## src/rtl/id_ex_stage_pkg.sv

```systemverilog
// Shared pipeline definitions for the ID and EX stages: operand widths and
// the packed control word carried down the pipe.
package id_ex_stage_pkg;

    localparam int DATA_W = 32;
    localparam int REG_W  = 5;

    // Field order is also the bit order when the word is viewed as a vector.
    typedef struct packed {
        logic       reg_dst;
        logic       alu_src;
        logic       mem_to_reg;
        logic       reg_write;
        logic       mem_read;
        logic       mem_write;
        logic       branch;
        logic       jr_control;
        logic [1:0] alu_op;
    } ctrl_word_t;

    // An all-zero control word does no architectural work, so it is the bubble.
    localparam ctrl_word_t CTRL_NOP = '0;

endpackage

```

## src/rtl/id_ex_stage_sat_counter.sv

```systemverilog
// Saturating up-counter with asynchronous clear, used to tally pipeline bubbles.
module sat_counter #(
    parameter int CNT_W = 16
) (
    input  logic             clk,
    input  logic             rst_n,
    input  logic             inc,
    output logic [CNT_W-1:0] count
);

    // Count up on each enabled edge, sticking at all-ones instead of wrapping.
    always_ff @(posedge clk or negedge rst_n) begin
        if (!rst_n) begin
            count <= '0;
        end else if (inc && (count != '1)) begin
            count <= count + 1'b1;
        end
    end

endmodule

```

## src/rtl/id_ex_stage.sv

```systemverilog
// ID/EX pipeline register: captures the flush-gated ID control word, operands
// and register specifiers; supports freeze (hold) and NOP insertion (bubble).
module id_ex_stage #(
    parameter int DATA_W = id_ex_stage_pkg::DATA_W,
    parameter int REG_W  = id_ex_stage_pkg::REG_W,
    parameter int CNT_W  = 16
) (
    input  logic              clk,
    input  logic              reset_n,
    input  logic              ID_RegDst,
    input  logic              ID_ALUSrc,
    input  logic              ID_MemtoReg,
    input  logic              ID_RegWrite,
    input  logic              ID_MemRead,
    input  logic              ID_MemWrite,
    input  logic              ID_Branch,
    input  logic              ID_JRControl,
    input  logic [1:0]        ID_ALUOp,
    input  logic              id_valid,
    input  logic [DATA_W-1:0] id_pc4,
    input  logic [DATA_W-1:0] id_rd1,
    input  logic [DATA_W-1:0] id_rd2,
    input  logic [DATA_W-1:0] id_imm,
    input  logic [REG_W-1:0]  id_rs,
    input  logic [REG_W-1:0]  id_rt,
    input  logic [REG_W-1:0]  id_rd,
    input  logic              hold,
    input  logic              bubble,
    output logic              EX_RegDst,
    output logic              EX_ALUSrc,
    output logic              EX_MemtoReg,
    output logic              EX_RegWrite,
    output logic              EX_MemRead,
    output logic              EX_MemWrite,
    output logic              EX_Branch,
    output logic              EX_JRControl,
    output logic [1:0]        EX_ALUOp,
    output logic              ex_valid,
    output logic [DATA_W-1:0] ex_pc4,
    output logic [DATA_W-1:0] ex_rd1,
    output logic [DATA_W-1:0] ex_rd2,
    output logic [DATA_W-1:0] ex_imm,
    output logic [REG_W-1:0]  ex_rs,
    output logic [REG_W-1:0]  ex_rt,
    output logic [REG_W-1:0]  ex_rd,
    output logic [CNT_W-1:0]  bubble_cnt
);

    import id_ex_stage_pkg::*;

    ctrl_word_t id_ctrl;
    ctrl_word_t ex_ctrl;

    assign id_ctrl = '{
        reg_dst:    ID_RegDst,
        alu_src:    ID_ALUSrc,
        mem_to_reg: ID_MemtoReg,
        reg_write:  ID_RegWrite,
        mem_read:   ID_MemRead,
        mem_write:  ID_MemWrite,
        branch:     ID_Branch,
        jr_control: ID_JRControl,
        alu_op:     ID_ALUOp
    };

    // Pipeline register: hold freezes everything, bubble loads a NOP, else load ID.
    // NOTE: every register here uses <= so all fields update together on the edge.
    always_ff @(posedge clk or negedge reset_n) begin
        if (!reset_n) begin
            ex_ctrl  <= CTRL_NOP;
            ex_valid <= 1'b0;
            ex_pc4   <= '0;
            ex_rd1   <= '0;
            ex_rd2   <= '0;
            ex_imm   <= '0;
            ex_rs    <= '0;
            ex_rt    <= '0;
            ex_rd    <= '0;
        end else if (hold) begin
            // Upstream stalls too, so the ID instruction waits rather than being lost.
        end else if (bubble) begin
            ex_ctrl  <= CTRL_NOP;
            ex_valid <= 1'b0;
            ex_pc4   <= '0;
            ex_rd1   <= '0;
            ex_rd2   <= '0;
            ex_imm   <= '0;
            ex_rs    <= '0;
            ex_rt    <= '0;
            ex_rd    <= '0;
        end else begin
            ex_ctrl  <= id_ctrl;
            ex_valid <= id_valid;
            ex_pc4   <= id_pc4;
            ex_rd1   <= id_rd1;
            ex_rd2   <= id_rd2;
            ex_imm   <= id_imm;
            ex_rs    <= id_rs;
            ex_rt    <= id_rt;
            ex_rd    <= id_rd;
        end
    end

    assign EX_RegDst    = ex_ctrl.reg_dst;
    assign EX_ALUSrc    = ex_ctrl.alu_src;
    assign EX_MemtoReg  = ex_ctrl.mem_to_reg;
    assign EX_RegWrite  = ex_ctrl.reg_write;
    assign EX_MemRead   = ex_ctrl.mem_read;
    assign EX_MemWrite  = ex_ctrl.mem_write;
    assign EX_Branch    = ex_ctrl.branch;
    assign EX_JRControl = ex_ctrl.jr_control;
    assign EX_ALUOp     = ex_ctrl.alu_op;

    // Only bubbles that actually reach the register count; a held bubble does not.
    sat_counter #(
        .CNT_W (CNT_W)
    ) u_bubble_cnt (
        .clk   (clk),
        .rst_n (reset_n),
        .inc   (bubble & ~hold),
        .count (bubble_cnt)
    );

endmodule

```

## config.mk

```make
export PLATFORM = asap7
export DESIGN_NAME = id_ex_stage
export DESIGN_NICKNAME = d
export VERILOG_FILES = /design/src/rtl/id_ex_stage_pkg.sv /design/src/rtl/id_ex_stage_sat_counter.sv /design/src/rtl/id_ex_stage.sv
export SDC_FILE = /design/constraint.sdc
export NUM_CORES = 1
export LEC_CHECK = 0
export BUFFER_PORTS_ARGS = -buffer_cell BUFx4_ASAP7_75t_R
export CAP_MARGIN = 20
export CORE_MARGIN = 1.5
export CORE_UTILIZATION = 45
export CORNER = BC
export DETAILED_ROUTE_END_ITERATION = 10
export GPL_TIMING_DRIVEN = 0
export PLACE_DENSITY_LB_ADDON = 0.3
export SLEW_MARGIN = 5
export SYNTH_ARGS = -nofsm -noshare
export SYNTH_HDL_FRONTEND = slang
export SYNTH_SLANG_ARGS = --single-unit
```

## constraint.sdc

```tcl
# times in ps, capacitances in fF
create_clock -name clk -period 180 [get_ports clk]
set_input_delay 27 -clock clk [delete_from_list [all_inputs] [get_ports clk]]
set_output_delay 27 -clock clk [all_outputs]
set_load 1 [all_outputs]
```

==> results by stage, run 1 <==
Floorplanning:
- The total area inside the core boundary comes to 233.5 um2.
- The number of placement rows is 56.
- The vertical die dimension is 18.49 um.
- In this run the count of I/O pins placed on the die edge is 328.
- For this configuration, the core starts out at a cell density of 0.4625.
- The die covers 342.0 um2.
- The width of the chip is 18.49 um.

Routing:
- After detailed routing, the number of remaining DRC violations is 0.
- For this block, the routed nets add up to 3336 um of wire.
- The antenna violation net count after detailed routing is 0.
- The detailed-route vias per instance is 6.287.
- After the first detailed-routing iteration, the DRC count stood at 242.
- The detailed-route wire length per cell is 2.076 um.
- The via count is 10,100.
- The first-pass detailed-route iteration total is 4.

Critical path:
- The number of buffers and inverters on the critical path is 1.
- The kind of critical path is reg2reg.
- STA puts the critical path data arrival time at 235 ps.
- Measured in cells, the most critical reg-to-reg path has a length of 5.
- Walking the worst path, the cells encountered are BUFx3, OR5x1, OR4x1, AND5x2, XNOR2x2.
- The cell type group with the largest total delay on the critical path is simple AND/OR/NAND/NOR gates.
- The stage delay of the slowest cell on the critical path is 44 ps.
- For flop-to-flop paths, the worst setup slack is -8 ps.
- The data required time of the critical path is 227 ps.
- STA classifies the critical path endpoint as a flop.
- Counting buffers and inverters, the worst setup path is 5 cells deep.
- The worst setup path is launched from a flop.
- The highest fanout seen on the critical path is 3.
- For this design, the slowest cell found on the critical path is DFFASRHQNx1.

STA:
- The max-slew violation total from the final report is 0.
- Setup violations remaining at the end of the flow were counted as 10.
- The total count of hold-check failures in the final report is 0.
- For the finished layout, the period the worst path requires is 188.1 ps.
- Setup slack on the critical path of the routed design comes to -8.074 ps.
- The maximum clock skew at final layout is 5.168 ps.
- The pin slew with the least headroom to its limit is 151.3 ps.
- The final critical-path share of the clock period is 1.045.
- For this run, the top clock speed supported by timing is 5317 MHz.
- The worst pin sits at a relative slew slack of 0.5271.
- Setup repair after global routing could not meet its margin everywhere.

Power:
- Cell internal power was estimated by the tool at 2578 uW.
- The clock group share of total power is 0.334.
- The share of total power dissipated in sequential elements is 0.342.
- The switching part of the total power is 0.3056.
- Summing internal, switching and leakage power gives 3712 uW.
- The worst-case IR drop observed on VDD is 7.971 mV.
- Summed over all cells, the static leakage comes to 0.08880 uW.
- In this run the power spent charging and discharging nets is 1134 uW.
- The areal power density over the cells is 21,180 nW/um2.
- The share of total power dissipated in combinational logic is 0.324.

CTS:
- The worst-case clock buffer depth is 2.
- TritonCTS built the clock tree.
- CTS placed an instance of BUFx4 at the clock tree root.
- The clock latency on the worst-skew pair is 64 ps.
- The total clock buffers created by CTS is 17.
- In this run the number of H-tree levels came out at 4.
- The number of sinks on the clock net is 170.
- The clock-pin slew on the worst setup and hold paths is 16 ps.

Global route:
- The first global-routing pass estimated 5007 um of wire.
- The via count of the first global-routing pass is 9,409.
- The aggregate global-route resource usage is 0.1142.
- The remaining global-route overflow is 0.
- The maximum number of pins on one net before global-route repair is 74.

Worst hold path:
- The type of the worst min-delay path is in2reg.
- The worst hold path passes through 4 cells.

Cells and area:
- The fraction of final layout cells with drive strength greater than 1 is 0.4375.
- Compared with the post-synthesis result, the final layout area differs by 62.28%.
- The diode insertion count for antenna repair is 0.
- The net count of the finished layout is 1,641.

Placement:
- The number of port buffers is 327.
- The congestion estimate from routability-driven global placement came to 0.5714.
- Prior to clock tree synthesis, the placed netlist has a worst setup slack of -22.91 ps.
- The wire-length estimate of the detail-placed layout is 2357 um.

Synth:
- The gate count of the mapped netlist is 745.
- The share of synthesized area in the top cell type comes to 0.5967.
- Counting flops and latches in the post-synthesis netlist gives 170.
- The cell area after synthesis is 108.0 um2.
- The share of the Yosys chip area taken by registers is 0.5967.
- For this run, the number of Yosys warnings is 1.
- The mean cell area of the mapped netlist is 0.1450 um2.
- After synthesis, the cell types taking the most area are DFFASRHQNx1 (60%), AND3x1 (12%), AO21x1 (12%).
- Of all cell types, the one taking the most synthesized area is DFFASRHQNx1.
- The number of different library cells used by synthesis comes to 21.

Run:
- Max-cap violations in this run came to 0.

Run status:
- The flow ran to the end, but the final reports show violations.
- The final reports fail on setup timing.
## sequential cells by signal, indices dropped and copies added, names as in the netlist, 2 cells and up
| name | flops |
|---|---|
| ex_rs | 5 |
| ex_rt | 5 |
| EX_ALUOp | 2 |
| ex_rd2 | 32 |
| u_bubble_cnt.count | 16 |
| ex_pc4 | 32 |
| ex_imm | 32 |
| ex_rd1 | 32 |
| ex_rd | 5 |
## power by group through the flow
stage          clock, uW  sequential (uW)  combinational, uW
3_5_place_dp           0             1310                936
4_1_cts             1250             1270               1160
2_1_floorplan          0             1300                463
6_report            1240             1270               1200
3_3_place_gp           0             1310                923
5_1_grt             1290             1280               1250
## stage by stage
stage          TNS, ps  hold slack, ps  area [um2]  std cells  utilization
2_1_floorplan   -50.80           10.10       115.4        914            -
3_3_place_gp    -128.5           44.50       152.0       1353       0.6511
3_5_place_dp    -120.3           44.27       152.7       1355       0.6538
4_1_cts         -47.97         0.03681       173.5       1586       0.7431
5_1_grt         -70.63         0.03233       175.3       1607       0.7506
6_report        -39.49           1.586       175.3       1607       0.7506
## metal layers
metal	vias to the layer above	share of wire	wire, um	global-route usage
M3	929	0.47	1561	0.2202
M4	197	0.15	498	0.05310
M5	0	0.064	213	0.04473
M2	5296	0.32	1062	0.2465
M6	0	0	0	0
M1	3682	-	-	-
M7	-	0	0	0
## cells by family (layout without fill, tap and decap cells)
group                  after synthesis  after routing  share of synthesized area
flip-flops                         170            170                     0.5967
XOR/XNOR                             7              7                    0.01053
other                                1            170                  0.0004050
buffers and inverters              223            804                     0.1054
AND/OR/NAND/NOR                    182            182                     0.1505
AO/OA/AOI/OAI                      162            162                     0.1365
## worst paths after layout
kind | start | endpoint
worst max-delay path | u_bubble_cnt.count[0]$_DFFE_PN0P_ | u_bubble_cnt.count[3]$_DFFE_PN0P_
max in group asynchronous | reset_n | ex_imm[28]$_DFFE_PN0N_
min in group asynchronous | reset_n | ex_rd1[9]$_DFFE_PN0N_
worst min register to register | u_bubble_cnt.count[15]$_DFFE_PN0P_ | u_bubble_cnt.count[15]$_DFFE_PN0P_
worst min-delay path | ID_MemWrite | EX_MemWrite$_DFFE_PN0N_
worst max register to register | u_bubble_cnt.count[0]$_DFFE_PN0P_ | u_bubble_cnt.count[3]$_DFFE_PN0P_
## layout by cell type (no fill, tap or decap), types with 7 or more instances in the layout
cell type    instances
AND3x1             147
AO21x1             146
AO22x1               9
BUFx10              16
BUFx2              242
BUFx3               30
BUFx4              322
DFFASRHQNx1        170
INVx1              162
INVx2                9
NOR2x1               7
OR3x1                8
TIEHIx1            170
## tightest hold or removal path, cell delays in order
cell and delay, ps:
BUFx2 10, BUFx4 17, AND3x1 11, AO21x1 13
## layout make-up
type                            instances  area [um2]
Clock buffer                           21       4.082
Multi-Input combinational cell        351       32.31
Fill cell                            1037       58.23
Inverter                              172       7.684
Sequential cell                       170       64.44
Tap cell                              112       3.266
Clock inverter                         10       1.589
Timing Repair Buffer                  551       50.75
Buffer                                 50       3.718
Tie cell                              170       7.436
## synthesized netlist by cell type
| master | number |
|---|---|
| INVx1 | 172 |
| DFFASRHQNx1 | 170 |
| AND3x1 | 147 |
| AO21x1 | 146 |
| BUFx2 | 49 |
| AO22x1 | 9 |
| OR3x1 | 8 |
| NOR2x1 | 7 |
| OR4x1 | 6 |
| XNOR2x2 | 6 |
| AOI21x1 | 5 |
| OR5x1 | 5 |
| NAND2x1 | 4 |
| AND2x2 | 2 |
| BUFx6f | 2 |
| OA21x2 | 2 |
| AND5x1 | 1 |
| NOR3x1 | 1 |
| OR2x2 | 1 |
| TIEHIx1 | 1 |
| XNOR2x1 | 1 |
## repair_timing
item / 4_1_cts / 5_1_grt
hold endpoints to repair: 207 / 16
hold buffers: 176 / 16
resized for setup: 6 / 13
pin swaps: 7 / 14
setup buffers: 24 / 6
setup endpoints to repair: 16 / 22
No activity file was read; power rests on OpenSTA's default activity.
==> run 2: changes to the inputs <==
CORE_UTILIZATION = 41   (was 45)
==> run 2 against run 1 <==
Global-route usage is 0.99 points lower. Sequential share of layout area is 0.53 points lower. Sequential power hardly changed. Highest routed layer unchanged. First-iteration DRC count is 9.1% higher. Die area is 8.1% higher. Clock power hardly changed. Combinational power hardly changed. The flow still finishes with violations (setup timing). Maximum frequency is 1.9% lower.
==> results by stage, run 2 (same netlist as run 1, synthesis figures left out) <==
Routing:
- The number of design-rule violations left by the first detailed-router iteration is 264 (was 242).
- The via count is 10,000 (was 10,100).
- The detailed-route wire length per cell came to 2.030 um (was 2.076 um).
- The total DRC errors in the routed layout is 0 (unchanged).
- The detailed-route vias per instance is 6.094 (was 6.287).
- The first-pass detailed-route iteration total was 4 (unchanged).
- The detailed-route wire length is 3331 um (was 3336 um).
- The antenna violation net count after detailed routing was 0 (unchanged).

Floorplanning:
- The I/O pin count is 328 (unchanged).
- The vertical die dimension is 19.23 um (was 18.49 um).
- The number of placement rows was 59 (was 56).
- The total core area came to 258.1 um2 (was 233.5 um2).
- The width of the chip came to 19.23 um (was 18.49 um).
- The total die area is 369.8 um2 (was 342.0 um2).
- The initial standard-cell utilization of the core is 0.4185 (was 0.4625).

Worst hold path:
- The startpoint of the worst hold path is id_pc4[20] (was ID_MemWrite).
- The type of the worst min-delay path was in2reg (unchanged).

Critical path:
- The startpoint kind of the worst setup timing path is a flop (unchanged).
- The dominant cell type by count on the critical path is OR5x1.
- The arrival time of the worst setup path was 241 ps (was 235 ps).
- The stage delay of the slowest cell on the critical path is 48 ps (was 44 ps).
- The kind of critical path is reg2reg (unchanged).
- The buffering stage count on the worst path with inverters included was 1 (unchanged).
- Cell chain of the critical path: OR3x1, OR5x1, BUFx6f, OR5x1, XNOR2x1 (was BUFx3, OR5x1, OR4x1, AND5x2, XNOR2x2).
- The source of the critical timing path is u_bubble_cnt.count[0]$_DFFE_PN0P_ (unchanged).
- The data required time of the critical path is 230 ps (was 227 ps).
- The highest fanout seen on the critical path is 8 (was 3).
- The cell with the biggest individual delay on the critical path is DFFASRHQNx1 (unchanged).
- The startpoint of the worst register-to-register path is u_bubble_cnt.count[0]$_DFFE_PN0P_ (unchanged).
- The cell type group with the largest total delay on the critical path is simple AND/OR/NAND/NOR gates (unchanged).
- The type of element capturing the critical path is a flop (unchanged).

STA:
- The final critical-path share of the clock period is 1.065 (was 1.045).
- The final critical path time including I/O delays and setup came to 191.7 ps (was 188.1 ps).
- The slack of the critical path came to -11.69 ps (was -8.074 ps).
- The final-report setup violation count is 9 (was 10).
- The fmax came to 5217 MHz (was 5317 MHz).
- The pin slew with the least headroom to its limit came to 174.4 ps (was 151.3 ps).
- The relative slew slack was 0.4551 (was 0.5271).
- The maximum clock skew at final layout came to 5.632 ps (was 5.168 ps).
- The max-slew violation total from the final report is 0 (unchanged).
- The total count of hold-check failures in the final report was 0 (unchanged).
- RSZ-0062 raised after global routing: true (unchanged).

CTS:
- The worst-case clock buffer depth is 2 (unchanged).
- The clock latency on the worst-skew pair is 64 ps (about the same).
- The TritonCTS clock tree is built (unchanged).
- The total clock buffers created by CTS is 17 (unchanged).
- The number of sinks on the clock net came to 170 (unchanged).
- The count of H-tree levels built during CTS is 4 (unchanged).
- The clock-pin slew on the worst setup and hold paths is 16 ps (about the same).
- The clock root buffer is BUFx4 (unchanged).

Placement:
- The number of port buffers is 327 (unchanged).
- The placer's final routability congestion estimate was 0.5602 (was 0.5714).
- The HPWL after detailed placement is 2358 um (was 2357 um).

Global route:
- The aggregate global-route resource usage is 0.1043 (was 0.1142).
- The global-route wire length before repair is 4913 um (was 5007 um).
- The maximum number of pins on one net before global-route repair was 71 (was 74).
- The via count of the first global-routing pass is 9,325 (was 9,409).
- The remaining global-route overflow is 0 (unchanged).

Power:
- The peak supply drop is 7.513 mV (was 7.971 mV).
- The leakage power figure came to 0.09033 uW (was 0.08880 uW).
- The areal power density over the cells is 20,910 nW/um2 (was 21,180 nW/um2).
- The sum of internal, switching and leakage power is 3718 uW (was 3712 uW).

Cells and area:
- The fraction of final layout cells with drive strength greater than 1 is 0.4485 (was 0.4375).
- The diode insertion count for antenna repair is 0 (unchanged).
- The final core utilization is 0.6891 (was 0.7506).
- The net total in the final layout is 1,669 (was 1,641).
- The most frequent standard cell in the layout excluding fill and tap cells is BUFx4 (unchanged).
- Most frequent cells in the layout: BUFx4 (318), BUFx2 (267), DFFASRHQNx1 (170), TIEHIx1 (170), INVx1 (161) (was BUFx4 (322), BUFx2 (242), DFFASRHQNx1 (170), TIEHIx1 (170), INVx1 (162)).
- The area overhead of the layout relative to synthesis is 64.65% (was 62.28%).

Run:
- The number of maximum-capacitance constraint violations was 0 (unchanged).

Run status:
- Run status: finished, violations left (unchanged).
- Violations in the final reports: setup timing (unchanged).
-- run 2: cell count changes in the layout (fill, tap and decap cells not counted), sizes merged --
cell / change
BUF: +26
INV: +1
CKINVDC: +1
-- run 2: layout make-up --
class                   count  area, um2
plain buffers              50      3.718
clock buffers              19      3.718
clock inverters            12      2.070
fillers                  1229      80.23
inverters                 172      7.727
multi-input cells         351      32.31
flip-flops and latches    170      64.44
well taps                 118      3.441
tie cells                 170      7.436
repair buffers            579      52.97
-- run 2: where the power goes --
group / internal, uW / total (uW) / switching [uW]
clock network: 628 / 1230 / 605
registers: 1200 / 1270 / 65.7
logic: 720 / 1220 / 496
total: 2550 / 3720 / 1170
-- run 2: path summary, 6_finish.rpt --
| path | end | slack (ps) | depth (start not counted) |
|---|---|---|---|
| max | u_bubble_cnt.count[13]$_DFFE_PN0P_ | -12 | 5 |
| min | ex_pc4[20]$_DFFE_PN0N_ | 1 | 4 |
| max reg2reg | u_bubble_cnt.count[13]$_DFFE_PN0P_ | -12 | 5 |
| min reg2reg | ex_rd2[9]$_DFFE_PN0N_ | 48 | 2 |
| max in group asynchronous | EX_ALUOp[1]$_DFFE_PN0N_ | 116 | 4 |
| min in group asynchronous | ex_rd1[5]$_DFFE_PN0N_ | 3 | 4 |
-- run 2: worst reg2reg max path, delay by kind of cell (launching register included) --
family / cells / stage delay [ps]
DFF: 1 / 48
xor gates and xnor gates: 1 / 11
and+or+nand+nor: 3 / 101
buffers and inverters: 1 / 17
-- run 2: what timing repair did --
| action | 4_1_cts | 5_1_grt |
|---|---|---|
| hold endpoints to repair | 188 | 41 |
| endpoints found under the setup margin | 15 | 24 |
| hold buffers | 177 | 41 |
| setup buffers | 17 | 15 |
| gates resized for setup | 10 | 19 |
| pin swaps | 10 | 11 |
-- run 2: stage by stage --
step	worst slack (ps)	TNS (ps)	hold slack, ps	area [um2]	cells
2_1_floorplan	-14.73	-50.80	10.10	115.4	914
3_3_place_gp	-22.58	-114.9	44.36	152.2	1359
3_5_place_dp	-22.11	-118.3	40.72	152.9	1361
4_1_cts	-12.69	-71.50	0.0001665	173.3	1586
5_1_grt	-13.76	-80.75	0.06083	177.8	1641
6_report	-11.69	-43.52	1.308	177.8	1641
-- run 2: metal layers --
| metal | GRT usage | routed length, um | vias to the layer above |
|---|---|---|---|
| M4 | 0.03899 | 401 | 208 |
| M6 | 0 | 0 | 0 |
| M7 | 0 | 0 | - |
| M1 | - | - | 3739 |
| M2 | 0.2221 | 1093 | 5270 |
| M3 | 0.2081 | 1588 | 784 |
| M5 | 0.04459 | 246 | 0 |
==> run 3: changes to the inputs <==
--- a/config.mk
+++ b/config.mk
@@ -9,3 +9,3 @@
 export CAP_MARGIN = 20
-export CORE_MARGIN = 1.5
+export CORE_MARGIN = 2.5
 export CORE_UTILIZATION = 41
--- a/constraint.sdc
+++ b/constraint.sdc
@@ -4,2 +4,2 @@
 set_output_delay 27 -clock clk [all_outputs]
-set_load 1 [all_outputs]
+set_load 10 [all_outputs]
==> run 3 against run 2 <==
The flow still finishes with violations (setup timing). Hold slack worse by 0.17 ps. Highest routed layer unchanged. Largest power group is now combinational logic. Clock-buffer cell count up 1. Critical endpoint is now u_bubble_cnt.count[3]$_DFFE_PN0P_. Largest cell class unchanged. Die area up 22%.
==> results by stage, run 3 (same netlist as run 1, synthesis figures left out) <==
Run status:
- Run status: finished, violations left (unchanged).
- Violations in the final reports: setup timing (unchanged).

Power:
- The areal power density over the cells is 23,910 nW/um2 (was 20,910 nW/um2).
- The peak supply drop came to 8.314 mV (was 7.513 mV).
- The leakage power figure came to 0.09128 uW (was 0.09033 uW).

Floorplanning:
- The total die area is 450.7 um2 (was 369.8 um2).
- The I/O pin count is 328 (unchanged).
- The number of placement rows was 59 (unchanged).
- The total core area is 257.2 um2 (was 258.1 um2).
- The vertical die dimension is 21.23 um (was 19.23 um).
- The width of the chip came to 21.23 um (was 19.23 um).
- The initial standard-cell utilization of the core is 0.4199 (was 0.4185).

Critical path:
- The endpoint of the worst register-to-register path is u_bubble_cnt.count[3]$_DFFE_PN0P_ (was u_bubble_cnt.count[13]$_DFFE_PN0P_).
- The arrival time of the worst setup path is 235 ps (was 241 ps).
- The startpoint kind of the worst setup timing path is a flop (unchanged).
- The type of element capturing the critical path is a flop (unchanged).
- The buffering stage count on the worst path with inverters included is 0 (was 1).
- The cell type group with the largest total delay on the critical path is simple AND/OR/NAND/NOR gates (unchanged).
- Cell chain of the critical path: OR4x1, OR4x1, AND5x2, XNOR2x2 (was OR3x1, OR5x1, BUFx6f, OR5x1, XNOR2x1).
- The startpoint of the worst register-to-register path is u_bubble_cnt.count[8]$_DFFE_PN0P_ (was u_bubble_cnt.count[0]$_DFFE_PN0P_).
- The register-to-register path setup slack was -8 ps (was -12 ps).
- The cell with the biggest individual delay on the critical path is DFFASRHQNx1 (unchanged).
- The stage delay of the slowest cell on the critical path was 52 ps (was 48 ps).
- The dominant cell type by count on the critical path was OR4x1 (was OR5x1).
- The source of the critical timing path is u_bubble_cnt.count[8]$_DFFE_PN0P_ (was u_bubble_cnt.count[0]$_DFFE_PN0P_).
- The worst setup path endpoint is u_bubble_cnt.count[3]$_DFFE_PN0P_ (was u_bubble_cnt.count[13]$_DFFE_PN0P_).
- The cell count along the critical path came to 4 (was 5).
- The kind of critical path is reg2reg (unchanged).
- The cell count of the worst reg-to-reg path came to 4 (was 5).
- The highest fanout seen on the critical path came to 4 (was 8).
- The data required time of the critical path is 227 ps (was 230 ps).

CTS:
- The worst-case clock buffer depth was 2 (unchanged).
- The clock latency on the worst-skew pair came to 65 ps (was 64 ps).
- The clock root buffer is BUFx4 (unchanged).
- The total clock buffers created by CTS is 17 (unchanged).
- The number of sinks on the clock net was 170 (unchanged).
- The count of H-tree levels built during CTS came to 4 (unchanged).
- The TritonCTS clock tree is built (unchanged).
- The clock-pin slew on the worst setup and hold paths is 18 ps (was 16 ps).

Cells and area:
- Most frequent cells in the layout: BUFx4 (312), BUFx2 (274), DFFASRHQNx1 (170), TIEHIx1 (170), INVx1 (163) (was BUFx4 (318), BUFx2 (267), DFFASRHQNx1 (170), TIEHIx1 (170), INVx1 (161)).
- The most frequent standard cell in the layout excluding fill and tap cells is BUFx4 (unchanged).
- The diode insertion count for antenna repair is 0 (unchanged).
- The area overhead of the layout relative to synthesis came to 65.79% (was 64.65%).
- The net total in the final layout was 1,679 (was 1,669).
- The filler-free cell count of the finished design came to 1,652 (was 1,641).
- The fill cell instance count of the final layout is 1,176 (was 1,229).
- The post-route cell area is 179.1 um2 (was 177.8 um2).
- The fraction of final layout cells with drive strength greater than 1 is 0.4511 (was 0.4485).

Placement:
- The number of placed instances, taps included is 1,361 (unchanged).
- The cell area reported after detailed placement is 152.9 um2 (unchanged).
- The HPWL after detailed placement is 2724 um (was 2358 um).
- The number of port buffers is 327 (unchanged).
- The worst setup slack before clock tree synthesis is -23.49 ps (was -22.11 ps).
- The placer's final routability congestion estimate was 0.5410 (was 0.5602).

Worst hold path:
- The type of the worst min-delay path is in2reg (unchanged).

STA:
- RSZ-0062 raised after global routing: true (unchanged).
- The max-slew violation total from the final report is 0 (unchanged).
- The final critical path time including I/O delays and setup is 187.6 ps (was 191.7 ps).
- The total count of hold-check failures in the final report is 0 (unchanged).
- The pin slew with the least headroom to its limit is 164.7 ps (was 174.4 ps).
- The final-report setup violation count came to 17 (was 9).
- The fmax is 5330 MHz (was 5217 MHz).
- The final critical-path share of the clock period is 1.042 (was 1.065).
- The slack of the critical path was -7.633 ps (was -11.69 ps).
- The relative slew slack is 0.4854 (was 0.4551).
- The maximum clock skew at final layout was 5.367 ps (was 5.632 ps).

Routing:
- The via count is 10,340 (was 10,000).
- The total DRC errors in the routed layout came to 0 (unchanged).
- The detailed-route vias per instance is 6.260 (was 6.094).
- The detailed-route wire length is 3797 um (was 3331 um).
- The detailed-route wire length per cell is 2.298 um (was 2.030 um).
- The first-pass detailed-route iteration total is 4 (unchanged).
- The number of design-rule violations left by the first detailed-router iteration was 231 (was 264).
- The antenna violation net count after detailed routing came to 0 (unchanged).

Run:
- The number of maximum-capacitance constraint violations is 0 (unchanged).

Global route:
- The via count of the first global-routing pass was 9,319 (was 9,325).
- The global-route wire length before repair is 5442 um (was 4913 um).
- The maximum number of pins on one net before global-route repair is 68 (was 71).
- The remaining global-route overflow is 0 (unchanged).
- The aggregate global-route resource usage is 0.09584 (was 0.1043).
run 3: cell count changes in the layout (fill, tap and decap cells not counted), moves of 3 or more:
| cell | change |
|---|---|
| BUFx6f | +9 |
| BUFx2 | +7 |
| BUFx4 | -6 |
| BUFx3 | +3 |
run 3: worst min-delay path by stage:
stage | from | endpoint | slack (ps) | cells past startpoint
2_1_floorplan | reset_n | EX_ALUOp[0]$_DFFE_PN0N_ | 10 | 0
3_3_place_gp | u_bubble_cnt.count[15]$_DFFE_PN0P_ | u_bubble_cnt.count[15]$_DFFE_PN0P_ | 44 | 1
3_5_place_dp | reset_n | ex_rd1[29]$_DFFE_PN0N_ | 42 | 1
4_1_cts | id_imm[4] | ex_imm[4]$_DFFE_PN0N_ | 0.0005 | 4
5_1_grt | id_rd1[5] | ex_rd1[5]$_DFFE_PN0N_ | -0.4 | 4
6_report | ID_RegWrite | EX_RegWrite$_DFFE_PN0N_ | 1 | 4
run 3: power breakdown:
group	internal, uW	switching, uW	total [uW]
Combinational	768	990	1760
Sequential	1200	72.1	1280
Clock	634	614	1250
run 3: final cells by class:
type | count | area [um2] | area share
timing repair buffer | 588 | 53.99 | 0.3015
sequential | 170 | 64.44 | 0.3599
clock inverter | 12 | 2.100 | 0.01172
multi-input combinational | 351 | 32.31 | 0.1804
tie | 170 | 7.436 | 0.04152
tap | 118 | 3.441 | 0.01922
clock buffer | 20 | 3.791 | 0.02117
buffer | 51 | 3.864 | 0.02158
inverter | 172 | 7.698 | 0.04299
run 3: layer usage:
metal,vias up,track usage,routed length [um]
M1,3760,-,-
M2,5503,0.1859,1187
M3,853,0.1807,1724
M4,225,0.06675,605
M5,0,0.04105,279
M6,0,0,0
M7,-,0,0
run 3: stage by stage:
step             util  power, uW  TNS (ps)  hold slack, ps
5_1_grt        0.6962       4397    -135.5         -0.3570
6_report       0.6962       4282    -50.91           1.134
2_1_floorplan       -       2251    -52.14           10.10
3_5_place_dp   0.5943       2755    -122.7           41.64
3_3_place_gp   0.5918       2742    -105.7           43.76
4_1_cts        0.6804       4218    -65.85       0.0005274
run 3: what timing repair did:
action | CTS | global route
resized for setup | 28 | 13
setup buffers | 26 | 9
pin swaps | 11 | 6
hold endpoints to repair | 196 | 41
hold buffers | 183 | 41
gates cloned | 0 | 0
endpoints found under the setup margin | 28 | 30
run 3: worst register-to-register path, stage by stage, from the launching register on:
cell         delay [ps]
DFFASRHQNx1          52
OR4x1                39
OR4x1                36
AND5x2               23
XNOR2x2              21
